--- src/rtl/shift_add_multiply.sv ---
// Iterative shift-and-add multiplier, unsigned or two's complement per operation.
// Latency: done and p valid WIDTH+1 edges after the edge that accepts start.
// Backpressure: start is accepted only in IDLE/DONE; it is ignored while busy.
//
// Ports:
//   clock        rising-edge clock
//   reset        asynchronous, active-high; clears all state and aborts any op
//   start        request; sampled only when idle or done
//   signed_mode  1 = x,y are two's complement; sampled with start
//   x, y         multiplicand / multiplier (WIDTH bits); sampled with start
//   p            2*WIDTH-bit product, registered; held until the next completion
//   busy         high while an operation is iterating or fixing up the sign
//   done         level, high from completion until the next accepted start
module shift_add_multiply #(
    parameter int WIDTH = 8
) (
    input  logic                 clock,
    input  logic                 reset,
    input  logic                 start,
    input  logic                 signed_mode,
    input  logic [WIDTH-1:0]     x,
    input  logic [WIDTH-1:0]     y,
    output logic [2*WIDTH-1:0]   p,
    output logic                 busy,
    output logic                 done
);

    // Counter must hold the value WIDTH itself.
    localparam int CW = $clog2(WIDTH + 1);

    typedef enum logic [1:0] {
        IDLE = 2'd0,
        RUN  = 2'd1,
        FIX  = 2'd2,
        DONE = 2'd3
    } state_t;

    state_t             state;
    state_t             state_nxt;

    logic [CW-1:0]      counter;
    logic [WIDTH-1:0]   mc;        // multiplicand magnitude
    logic [WIDTH-1:0]   mp;        // multiplier magnitude, consumed LSB first
    logic [WIDTH-1:0]   acc_hi;    // upper half of the running product
    logic [WIDTH-1:0]   acc_lo;    // lower half, filled from the top as acc_hi shifts out
    logic               neg;       // final product must be negated

    logic [WIDTH-1:0]   x_mag;
    logic [WIDTH-1:0]   y_mag;
    logic [WIDTH:0]     sum;
    logic [2*WIDTH-1:0] acc_full;
    logic               accept;
    logic               last_step;

    // Magnitudes of the operands. The most negative value maps to 2^(WIDTH-1),
    // which still fits as an unsigned WIDTH-bit number, so no overflow case.
    always_comb begin
        x_mag = x;
        y_mag = y;
        if (signed_mode && x[WIDTH-1]) begin
            x_mag = {WIDTH{1'b0}} - x;
        end
        if (signed_mode && y[WIDTH-1]) begin
            y_mag = {WIDTH{1'b0}} - y;
        end
    end

    // One partial-product step: conditionally add mc into the upper half with a
    // carry bit, then the whole {carry, acc_hi, acc_lo} word shifts right by one.
    always_comb begin
        sum = {1'b0, acc_hi};
        if (mp[0]) begin
            sum = {1'b0, acc_hi} + {1'b0, mc};
        end
    end

    assign acc_full  = {acc_hi, acc_lo};
    assign accept    = start && ((state == IDLE) || (state == DONE));
    assign last_step = (counter == CW'(1));

    // State register.
    always_ff @(posedge clock or posedge reset) begin
        if (reset) begin
            state <= IDLE;
        end else begin
            state <= state_nxt;
        end
    end

    // Next-state logic.
    always_comb begin
        state_nxt = state;
        case (state)
            IDLE: begin
                if (start) begin
                    state_nxt = RUN;
                end
            end
            RUN: begin
                if (last_step) begin
                    state_nxt = FIX;
                end
            end
            FIX: begin
                state_nxt = DONE;
            end
            DONE: begin
                if (start) begin
                    state_nxt = RUN;
                end
            end
            default: begin
                state_nxt = IDLE;
            end
        endcase
    end

    // Datapath. Operand registers only load on an accepted start, so changes on
    // x/y/signed_mode and extra start pulses during an operation are harmless.
    always_ff @(posedge clock or posedge reset) begin
        if (reset) begin
            counter <= '0;
            mc      <= '0;
            mp      <= '0;
            acc_hi  <= '0;
            acc_lo  <= '0;
            neg     <= 1'b0;
            p       <= '0;
        end else begin
            if (accept) begin
                mc      <= x_mag;
                mp      <= y_mag;
                neg     <= signed_mode & (x[WIDTH-1] ^ y[WIDTH-1]);
                acc_hi  <= '0;
                acc_lo  <= '0;
                counter <= CW'(WIDTH);
            end else if (state == RUN) begin
                acc_hi  <= sum[WIDTH:1];
                acc_lo  <= {sum[0], acc_lo[WIDTH-1:1]};
                mp      <= mp >> 1;
                counter <= counter - CW'(1);
            end

            // p only moves here, so it holds the previous result while busy.
            if (state == FIX) begin
                if (neg) begin
                    p <= {(2*WIDTH){1'b0}} - acc_full;
                end else begin
                    p <= acc_full;
                end
            end
        end
    end

    assign busy = (state == RUN) || (state == FIX);
    assign done = (state == DONE);

endmodule

--- config.mk ---
export PLATFORM = ihp-sg13g2
export DESIGN_NAME = shift_add_multiply
export DESIGN_NICKNAME = d
export VERILOG_FILES = /design/src/rtl/shift_add_multiply.sv
export SDC_FILE = /design/constraint.sdc
export NUM_CORES = 1
export LEC_CHECK = 0
export ABC_AREA = 0
export BUFFER_PORTS_ARGS = -buffer_cell sg13g2_buf_2
export CORE_MARGIN = 18
export CORE_UTILIZATION = 35
export DETAILED_ROUTE_END_ITERATION = 10
export GPL_TIMING_DRIVEN = 0
export HOLD_SLACK_MARGIN = 0.06
export PLACE_DENSITY_LB_ADDON = 0.05
export SYNTH_ARGS = -nofsm -noshare
export SYNTH_HDL_FRONTEND = slang
export SYNTH_SLANG_ARGS = --single-unit
--- constraint.sdc ---
create_clock -name clock -period 3.8 [get_ports clock]
set_clock_uncertainty 0.15 [all_clocks]
set_input_delay 1.14 -clock clock [delete_from_list [all_inputs] [get_ports clock]]
set_output_delay 1.14 -clock clock [all_outputs]
set_load 0.005 [all_outputs]
--- ihp-sg13g2_excerpts/config.mk ---
# Some lines of ihp-sg13g2/config.mk
# A value set with ?= is a default, which the design's own settings replace.
export DONT_USE_CELLS += \
sg13g2_lgcp_1 \
sg13g2_sighold \
sg13g2_slgcp_1 \
sg13g2_dfrbp_2
export IO_PLACER_V ?= Metal2
export IO_PLACER_H ?= Metal3
export CORE_MARGIN ?= 17.5
export PLACE_DENSITY ?= 0.65
export MIN_ROUTING_LAYER    ?= Metal2
export MAX_ROUTING_LAYER    ?= Metal5
--- ihp-sg13g2_excerpts/tech.lef ---
# Some lines of ihp-sg13g2/lef/sg13g2_tech.lef
LAYER Metal1
  TYPE ROUTING ;
  DIRECTION HORIZONTAL ;
  PITCH 0.42 ;
  WIDTH 0.16 ;
END Metal1
LAYER Metal2
  TYPE ROUTING ;
  DIRECTION VERTICAL ;
  PITCH 0.48 ;
  WIDTH 0.20 ;
END Metal2
LAYER Metal3
  TYPE ROUTING ;
  DIRECTION HORIZONTAL ;
  PITCH 0.42 ;
  WIDTH 0.20 ;
END Metal3
LAYER Metal4
  TYPE ROUTING ;
  DIRECTION VERTICAL ;
  PITCH 0.48 ;
  WIDTH 0.20 ;
END Metal4
LAYER Metal5
  TYPE ROUTING ;
  DIRECTION HORIZONTAL ;
  PITCH 0.42 ;
  WIDTH 0.20 ;
END Metal5
# Some lines of ihp-sg13g2/lef/sg13g2_stdcell.lef
SITE CoreSite
  CLASS CORE ;
  SIZE 0.48 BY 3.78 ;
END CoreSite
--- ihp-sg13g2_excerpts/setRC.tcl ---
# Some lines of ihp-sg13g2/setRC.tcl
# Resistance in kohm and capacitance in pF, per um of wire. Final timing uses extracted values instead.
set_layer_rc -layer Metal2 -resistance 2.53519E-03 -capacitance 1.69121E-04
set_layer_rc -layer Metal3 -resistance 1.54329E-03 -capacitance 1.82832E-04
set_layer_rc -layer Metal4 -resistance 6.31424E-04 -capacitance 1.66454E-04
set_layer_rc -layer Metal5 -resistance 6.84051E-04 -capacitance 8.57431E-05
set_wire_rc -signal -resistance 2.07259E-03 -capacitance 1.73072E-04
set_wire_rc -clock -resistance 2.48603E-03 -capacitance 1.44812E-04
--- ihp-sg13g2_excerpts/cells.lib ---
/* Excerpt of the cell library that the flow read, with its values unchanged. Cells: for some kinds
   of gate, the type with the most instances after synthesis. It also covers part of the worst setup
   path after layout. Delay tables are given for some arcs of that path, cut to the rows and columns
   near its slews and loads. Further tables are examples, with their first few index points only.
   Everything else is left out. */
/* ihp-sg13g2/lib/sg13g2_stdcell_typ_1p20V_25C.lib */
library (sg13g2_stdcell_typ_1p20V_25C) {
  delay_model : table_lookup;
  capacitive_load_unit (1,pf);
  leakage_power_unit : "1pW";
  time_unit : "1ns";
  voltage_unit : "1V";
  nom_temperature : 25;
  nom_voltage : 1.2;
  operating_conditions (sg13g2_stdcell_typ_1p20V_25C) {
    process : 1;
    temperature : 25;
    voltage : 1.2;
  }
  power_lut_template (POWER_7x7ds1) {
    variable_1 : input_transition_time;
    variable_2 : total_output_net_capacitance;
  }
  lu_table_template (TIMING_DELAY_7x7ds1) {
    variable_1 : input_net_transition;
    variable_2 : total_output_net_capacitance;
  }
  power_lut_template (passive_POWER_7x1ds1) {
    variable_1 : input_transition_time;
  }
  cell (sg13g2_buf_1) {
    area : 7.2576;
    pin (X) {
      direction : "output";
      function : "A";
      max_capacitance : 0.3;
      timing () {
        related_pin : "A";
        timing_sense : positive_unate;
        timing_type : combinational;
        cell_rise (TIMING_DELAY_7x7ds1) {
          index_1 ("0.0186, 0.0966, 0.174, 0.3294");
          index_2 ("0.001, 0.0234, 0.039, 0.0648");
          values ( \
            "0.0497009, 0.115315, 0.158891, 0.230819", \
            "0.0829743, 0.149228, 0.192875, 0.26469", \
            "0.103788, 0.170779, 0.214343, 0.286279", \
            "0.132908, 0.202704, 0.246186, 0.317797" \
          );
        }
      }
    }
    pin (A) {
      direction : "input";
      capacitance : 0.00226339;
    }
  }
  cell (sg13g2_buf_2) {
    area : 9.072;
    pin (X) {
      direction : "output";
      function : "A";
      max_capacitance : 0.6;
      timing () {
        related_pin : "A";
        timing_sense : positive_unate;
        timing_type : combinational;
        cell_fall (TIMING_DELAY_7x7ds1) {
          index_1 ("0.0186, 0.0966");
          index_2 ("0.001, 0.0468");
          values ( \
            "0.0610477, 0.122568", \
            "0.0973287, 0.160149" \
          );
        }
      }
    }
    pin (A) {
      direction : "input";
      capacitance : 0.00261926;
    }
  }
  cell (sg13g2_dfrbpq_1) {
    area : 48.9888;
    cell_leakage_power : 510.516;
    pin (Q) {
      direction : "output";
      function : "IQ";
      max_capacitance : 0.3;
      timing () {
        related_pin : "CLK";
        timing_sense : non_unate;
        timing_type : rising_edge;
        cell_rise (TIMING_DELAY_7x7ds1) {
          index_1 ("0.0186, 0.0966");
          index_2 ("0.001, 0.0234, 0.039");
          values ( \
            "0.156312, 0.221556, 0.264872", \
            "0.193883, 0.259702, 0.303134" \
          );
        }
      }
    }
    pin (CLK) {
      direction : "input";
      capacitance : 0.00276968;
      internal_power () {
        rise_power (passive_POWER_7x1ds1) {
          index_1 ("0.0186, 0.0966, 0.174");
          values ( \
            "0.0110468, 0.0106605, 0.0106869" \
          );
        }
      }
    }
    pin (D) {
      direction : "input";
      capacitance : 0.00141962;
    }
    pin (RESET_B) {
      direction : "input";
      capacitance : 0.00508666;
    }
    ff (IQ,IQN) {
      clear : "RESET_B'";
      clocked_on : "CLK";
      next_state : "D";
    }
  }
  cell (sg13g2_nand2_1) {
    area : 7.2576;
    cell_leakage_power : 81.2456;
    pin (Y) {
      direction : "output";
      function : "!(A*B)";
      max_capacitance : 0.3;
      timing () {
        related_pin : "A";
        timing_sense : negative_unate;
        timing_type : combinational;
        cell_fall (TIMING_DELAY_7x7ds1) {
          index_1 ("0.0966, 0.174, 0.3294");
          index_2 ("0.001, 0.0234");
          values ( \
            "0.0529312, 0.165599", \
            "0.0657727, 0.201198", \
            "0.083334, 0.257155" \
          );
        }
      }
    }
    pin (A) {
      direction : "input";
      capacitance : 0.00288593;
    }
    pin (B) {
      direction : "input";
      capacitance : 0.00297812;
    }
  }
  cell (sg13g2_nand2b_1) {
    area : 9.072;
    pin (Y) {
      direction : "output";
      function : "!(!A_N*B)";
      max_capacitance : 0.3;
      timing () {
        related_pin : "A_N";
        timing_sense : positive_unate;
        timing_type : combinational;
        cell_rise (TIMING_DELAY_7x7ds1) {
          index_1 ("0.0186, 0.0966");
          index_2 ("0.001, 0.0234");
          values ( \
            "0.0520899, 0.117563", \
            "0.0854411, 0.151485" \
          );
        }
      }
    }
    pin (A_N) {
      direction : "input";
      capacitance : 0.00224218;
    }
    pin (B) {
      direction : "input";
      capacitance : 0.00302537;
    }
  }
  cell (sg13g2_nor2_1) {
    area : 7.2576;
    cell_leakage_power : 82.9235;
    pin (Y) {
      direction : "output";
      function : "!(A+B)";
      max_capacitance : 0.3;
    }
    pin (A) {
      direction : "input";
      capacitance : 0.00304068;
    }
    pin (B) {
      direction : "input";
      capacitance : 0.00291906;
    }
  }
  cell (sg13g2_o21ai_1) {
    area : 9.072;
    cell_leakage_power : 126.64;
    pin (Y) {
      direction : "output";
      function : "!((A1+A2)*B1)";
      max_capacitance : 0.3;
      internal_power () {
        related_pin : "B1";
        rise_power (POWER_7x7ds1) {
          index_1 ("0.0186, 0.0966, 0.174");
          index_2 ("0.001, 0.0234, 0.039");
          values ( \
            "0.00172614, 0.00224959, 0.00224182", \
            "0.00156982, 0.00200902, 0.00204874", \
            "0.00172095, 0.00186158, 0.00200056" \
          );
        }
      }
    }
    pin (A1) {
      direction : "input";
      capacitance : 0.00337155;
    }
    pin (A2) {
      direction : "input";
      capacitance : 0.0033406;
    }
    pin (B1) {
      direction : "input";
      capacitance : 0.00320963;
    }
  }
  cell (sg13g2_xnor2_1) {
    area : 14.5152;
    cell_leakage_power : 194.767;
    pin (Y) {
      direction : "output";
      function : "!(A^B)";
      max_capacitance : 0.3;
    }
    pin (A) {
      direction : "input";
      capacitance : 0.00562179;
    }
    pin (B) {
      direction : "input";
      capacitance : 0.00508831;
    }
  }
}
-- Word level (Yosys, flattened, before mapping)
Cells that the tools add are included.
- word-level logic and storage cells: 45
- input port bits: 20
- bits in registers: 55
- output and inout bits: 18
- bitwise logic cells: 2
- equality and inequality tests: 6
- muxes and demuxes: 15
- $add $sub $neg: 5
- reduce and logical (&&, ||, !) cells: 9
- operator list (operator ; count):
    8-bit 2-to-1 mux ; 8
    16-bit 2-to-1 mux ; 1
    1-bit by 16-bit subtractor with 16-bit output, first input constant ; 1
    1-bit by 8-bit subtractor with 8-bit output, first input constant ; 2
    8-bit by 8-bit adder with 9-bit output ; 1
    9-bit 2-to-1 mux ; 1
    4-bit 2-to-1 mux ; 2
    2-bit one-hot mux with 3 select lines ; 1
    2-bit == test, second input constant ; 2
    4-bit by 1-bit == test with 1-bit output, second input constant ; 1
    2-bit 2-to-1 mux ; 2
    4-bit by 1-bit subtractor with 4-bit output, second input constant ; 1
    1-bit logical AND ; 3
    2-bit by 1-bit == test with 1-bit output, second input constant ; 1
    2-bit zero test ; 1
    1-bit logical OR ; 2
    2-bit by 1-bit != test with 1-bit output, second input constant ; 1
    2-bit != test, second input constant ; 1
    2-bit AND reduction ; 1
    2-bit nonzero test ; 1
    2-bit OR reduction ; 1
    1-bit bitwise AND ; 1
    1-bit bitwise XOR ; 1

-- Longest topological paths before layout
- depth in word-level cells: 4
- gate-level depth with buffers: 8
- depth with buffers taken out: 7

-- Worst setup path before layout
Ideal clock, no wire load.
- path kind: input to register
- start point: input port x[0]
- end point: register mc[6]
- cell stages on the path: 6
- data required time: 3522 ps
- slack: 1758 ps
- arrival time: 1764 ps
- setup time: 128 ps
- buffers on the path: 0
- path through: nor4_1 -> nor2b_1 -> nand2b_1 -> nor2b_1 -> xnor2_1 -> o21ai_1
- cells in the longest elaborated chain, start to end: 2
- ends and longest elaborated chain (element ; line ; RTL):
    start: declaration ; 21 ; input logic [WIDTH-1:0] x,
    1-bit by 8-bit subtractor with 8-bit output ; 61 ; x_mag = {WIDTH{1'b0}} - x;
    8-bit 2-to-1 mux ; 60 ; if (signed_mode && x[WIDTH-1]) begin
    end signal: assignment ; 131 ; mc <= x_mag;
    end: declaration ; 42 ; logic [WIDTH-1:0] mc;
No other way between the ends.
A chain may end at the register's enable or synchronous reset.

-- Worst setup path after layout
- start point: register state[1]
- end point: output port busy
- cells in the longest elaborated chain, start to end: 2
- elaborated cells between the ends (all ways): 3
- those cells by class: eq/ne (2); reduce/logical (1)
- ends and longest elaborated chain (element ; line ; RTL):
    start: declaration ; 38 ; state_t state;
    start signal: assignment ; 86 ; state <= state_nxt;
    2-bit by 1-bit == test with 1-bit output / 2-bit == test (equally long branches) ; 155 ; assign busy = (state == RUN) || (state == FIX);
    1-bit logical OR * ; 155 ;
    end: declaration ; 24 ; output logic busy,
Every way passes the cells marked *; elsewhere a longest branch is shown, timed or not.

-- Use of the excerpt's cells after synthesis
- cells by type (library cell ; count ; area (sq um)):
    o21ai_1 ; 58 ; 526.2
    dfrbpq_1 ; 55 ; 2694.4
    nand2_1 ; 47 ; 341.1
    xnor2_1 ; 30 ; 435.5
    nor2_1 ; 22 ; 159.7
    buf_1 ; 18 ; 130.6
    nand2b_1 ; 6 ; 54.4
    buf_2 ; 1 ; 9.1
    other types (20) ; 125 ; 1260.9
    all cells ; 362 ; 5611.8

-- Worst setup path after layout, arc by arc
Extracted parasitics: loads include the wires, and delays are computed at the effective capacitance, not at the whole load.
- path kind: register to output
- clock arrival at the launching flip-flop: 0.2311 ns
- arc by arc (library cell ; pins ; edge in and out ; wire delay to the input (ns) ; input slew (ns) ; fanout ; output load (pF) ; arc delay (ns) ; arrival at the output (ns)):
    dfrbpq_1 ; CLK->Q ; rise->rise ; 0.0000 ; 0.0460 ; 6 ; 0.0211 ; 0.2280 ; 0.4591
    nand2b_1 ; A_N->Y ; rise->rise ; 0.0002 ; 0.0928 ; 2 ; 0.0064 ; 0.0998 ; 0.5592
    buf_1 ; A->X ; rise->rise ; 0.0000 ; 0.0490 ; 3 ; 0.0106 ; 0.0909 ; 0.6500
    buf_1 ; A->X ; rise->rise ; 0.0001 ; 0.0521 ; 8 ; 0.0376 ; 0.1691 ; 0.8192
    buf_1 ; A->X ; rise->rise ; 0.0004 ; 0.1586 ; 3 ; 0.0121 ; 0.1327 ; 0.9522
    buf_1 ; A->X ; rise->rise ; 0.0001 ; 0.0605 ; 8 ; 0.0479 ; 0.2017 ; 1.1540
    nand2_1 ; A->Y ; rise->fall ; 0.0006 ; 0.1999 ; 1 ; 0.0042 ; 0.0887 ; 1.2432
    buf_2 ; A->X ; fall->fall ; 0.0000 ; 0.0650 ; 1 ; 0.0074 ; 0.0913 ; 1.3345
- arrival time: 1.3346 ns
- data required time: 2.5100 ns
- slack: 1.1754 ns

==> impl_metrics.env <==
export IMPL_status="finished, final reports clean"
export IMPL_cp_common_cell="buf_1"
export IMPL_drive_gt1_share_pct=11.32
export IMPL_postSynthNetCount=382
export IMPL_gp_congestion=0.4831
export IMPL_grt_pass1_wl_um=17630
export IMPL_worstPathMaxFanout=8
export IMPL_syn_area_um2=5612
export IMPL_power_density_nw_per_um2=361.5
export IMPL_postCtsHoldBufs=0
export IMPL_cts_tree="done"
export IMPL_antenna_found_initial=0
export IMPL_drc=0
export IMPL_grt_max_degree=9
export IMPL_clk_insertion_delay_late_ns=0.24
export IMPL_dp_cells=423
export IMPL_tightestPinTransition_ns=0.3195
export IMPL_synthDistinctLibCells=28
export IMPL_rsz0062_at_grt="false"
export IMPL_synth_top_cell_by_area="dfrbpq_1"
export IMPL_grt_overflow=0
export IMPL_wl_um=10810
export IMPL_finalCriticalPeriod_ns=2.625
export IMPL_grt_usage_pct=5.886
export IMPL_num_rows=33
export IMPL_maxSlewHeadroom_pct=87.26
export IMPL_drt_initial_drc_count=134
export IMPL_yosysWarnings=1
export IMPL_worst_setup_path_end_kind="output pin"
export IMPL_finalHoldViolations=0
export IMPL_post_cts_setup_buffer_count=0
export IMPL_yosysTopAreaCellShare_pct=48.01
export IMPL_die_w_um=162.6
export IMPL_clkSinkCount=55
export IMPL_cts_made_buffers=9
export IMPL_setup_tns_ns=0
export IMPL_wl_per_cell_um=24.97
export IMPL_setup_slack_ns=1.175
export IMPL_max_stage_delay_ns=0.23
export IMPL_min_path_type="reg2reg"
export IMPL_grt_pass1_vias=2743
export IMPL_ios=38
export IMPL_total_power_uw=2262
export IMPL_ctsResizeCount=0
export IMPL_hpwl_um=8525
export IMPL_diodes=0
export IMPL_synth_seq_area_share_pct=48.01
export IMPL_cts_htree_levels=3
export IMPL_place_area_um2=6122
export IMPL_clockBufferDepth=2
export IMPL_crit_chain="nand2b_1 -> buf_1 -> buf_1 -> buf_1 -> buf_1 -> nand2_1 -> buf_2"
export IMPL_fmax_mhz=381.0
export IMPL_vias=2597
export IMPL_core_um2=15750
export IMPL_drv_fanout=0
export IMPL_cp_slowest_cell="dfrbpq_1"
export IMPL_syn_avg_cell_area_um2=15.50
export IMPL_period_share_pct=69.07
export IMPL_syn_inst=362
export IMPL_required_ns=2.51
export IMPL_nets=454
export IMPL_setup_viol_count_final=0
export IMPL_viasPerCell=5.998
export IMPL_cap_violations=0
export IMPL_cts_root_buf="buf_4"
export IMPL_port_buffers=37
export IMPL_ys_seq_elements=55
export IMPL_synth_area_leaders="dfrbpq_1 48%, o21ai_1 9.4%, xnor2_1 7.8%, nand2_1 6.1%, nand3_1 5.0%"
export IMPL_start_kind="register"
export IMPL_vdd_ir_drop_worst_v=0.005405
export IMPL_antenna_left=0
export IMPL_clk_pin_slew_ns=0.05
export IMPL_stdcell_count=433
export IMPL_p_leak_uw=0.6097
export IMPL_die_area_um2=26450
export IMPL_pre_cts_ws_ns=1.395
export IMPL_syn_to_final_growth_pct=11.51
export IMPL_fin_area_um2=6258
export IMPL_nWellTaps=0
export IMPL_dr_pass1_iters=4
export IMPL_start_util_pct=35.64
export IMPL_drv_slew=0
export IMPL_crit_type="reg2out"
export IMPL_worstPathArrival_ns=1.33
export IMPL_fp_dieH_um=162.6
[metrics by stage]
stage	utilization [%]	hold slack (ns)
after floorplan	-	0.1199
after global placement	37.77	0.1210
after detailed placement	38.88	0.1257
after CTS	39.74	0.1402
after global routing	39.74	0.1556
final	39.74	0.1347
[per-layer routing]
layer,vias to the layer above,wire length [um],GRT usage [%]
Metal5,-,0,0
Metal4,0,67,0
Metal3,14,5085,9.759
Metal2,1171,5658,14.28
Metal1,1412,-,-
[critical path, delay by kind of cell, from the launching register on]
family / cells / cell delay [ns]
buffers and inverters: 5 / 0.68
DFF: 1 / 0.23
and+or+nand+nor: 2 / 0.19
[sequential cells by signal, summed over array words and instances (netlist names)]
name / count
neg: 1
acc_lo: 8
p: 16
state: 2
acc_hi: 8
mc: 8
counter: 4
mp: 8
[area by class of cell]
class	count	area (um2)
Multi-Input combinational cell	268	2669
Inverter	20	108.9
Buffer	19	139.7
Timing Repair Buffer	61	509.8
Sequential cell	55	2694
Clock inverter	1	5.443
Fill cell	1044	9489
Clock buffer	9	130.6
[worst paths after layout]
kind | slack (ns) | to | cells after the start | start
min reg2reg | 0.13 | p[5]$_DFFE_PP0P_ | 2 | p[5]$_DFFE_PP0P_
max | 1.18 | busy | 7 | state[1]$_DFFE_PP0P_
min in group asynchronous | 1.15 | mc[6]$_DFFE_PP0P_ | 3 | reset
max in group asynchronous | 2.03 | acc_hi[2]$_DFFE_PP0P_ | 4 | reset
max reg2reg | 2.09 | p[15]$_DFFE_PP0P_ | 7 | acc_lo[0]$_DFFE_PP0P_
min | 0.13 | p[5]$_DFFE_PP0P_ | 2 | p[5]$_DFFE_PP0P_
[cells in the mapped netlist]
cell type,n
o21ai_1,58
dfrbpq_1,55
nand2_1,47
nand3_1,31
xnor2_1,30
nor2_1,22
inv_1,20
buf_1,18
a21oi_1,12
xor2_1,8
nor2b_1,7
mux2_1,6
nand2b_1,6
and2_1,5
nor4_1,5
or3_1,5
a22oi_1,4
nor3_1,4
nand3b_1,3
nand4_1,3
or2_1,3
a21o_1,2
a221oi_1,2
and3_1,2
buf_2,1
nor4_2,1
or4_1,1
or4_2,1
[kinds of logic (layout without fill, tap and decap cells)]
group           after synthesis  count (layout)  share of synthesized area, %
simple gates                146             146                         22.73
compound gates               78              78                         13.06
flops                        55              55                         48.01
buf+inv                      39             110                         4.429
xor+xnor                     38              38                         9.829
mux                           6               6                         1.940
[where the power goes]
| part | switching [uW] | internal [uW] | total, uW |
|---|---|---|---|
| Combinational | 469 | 351 | 820 |
| Clock | 126 | 88.3 | 215 |
| Sequential | 123 | 1100 | 1230 |
[placed cells by master (no fill, tap or decap), types with 5 or more instances in the layout]
cell / netlist / layout
a21oi_1: 12 / 12
and2_1: 5 / 5
buf_1: 18 / 42
buf_2: 1 / 38
buf_4: 0 / 9
dfrbpq_1: 55 / 55
inv_1: 20 / 21
mux2_1: 6 / 6
nand2_1: 47 / 47
nand2b_1: 6 / 6
nand3_1: 31 / 31
nor2_1: 22 / 22
nor2b_1: 7 / 7
nor4_1: 5 / 5
o21ai_1: 58 / 58
or3_1: 5 / 5
xnor2_1: 30 / 30
xor2_1: 8 / 8
Power figures use the tool's default switching activity.
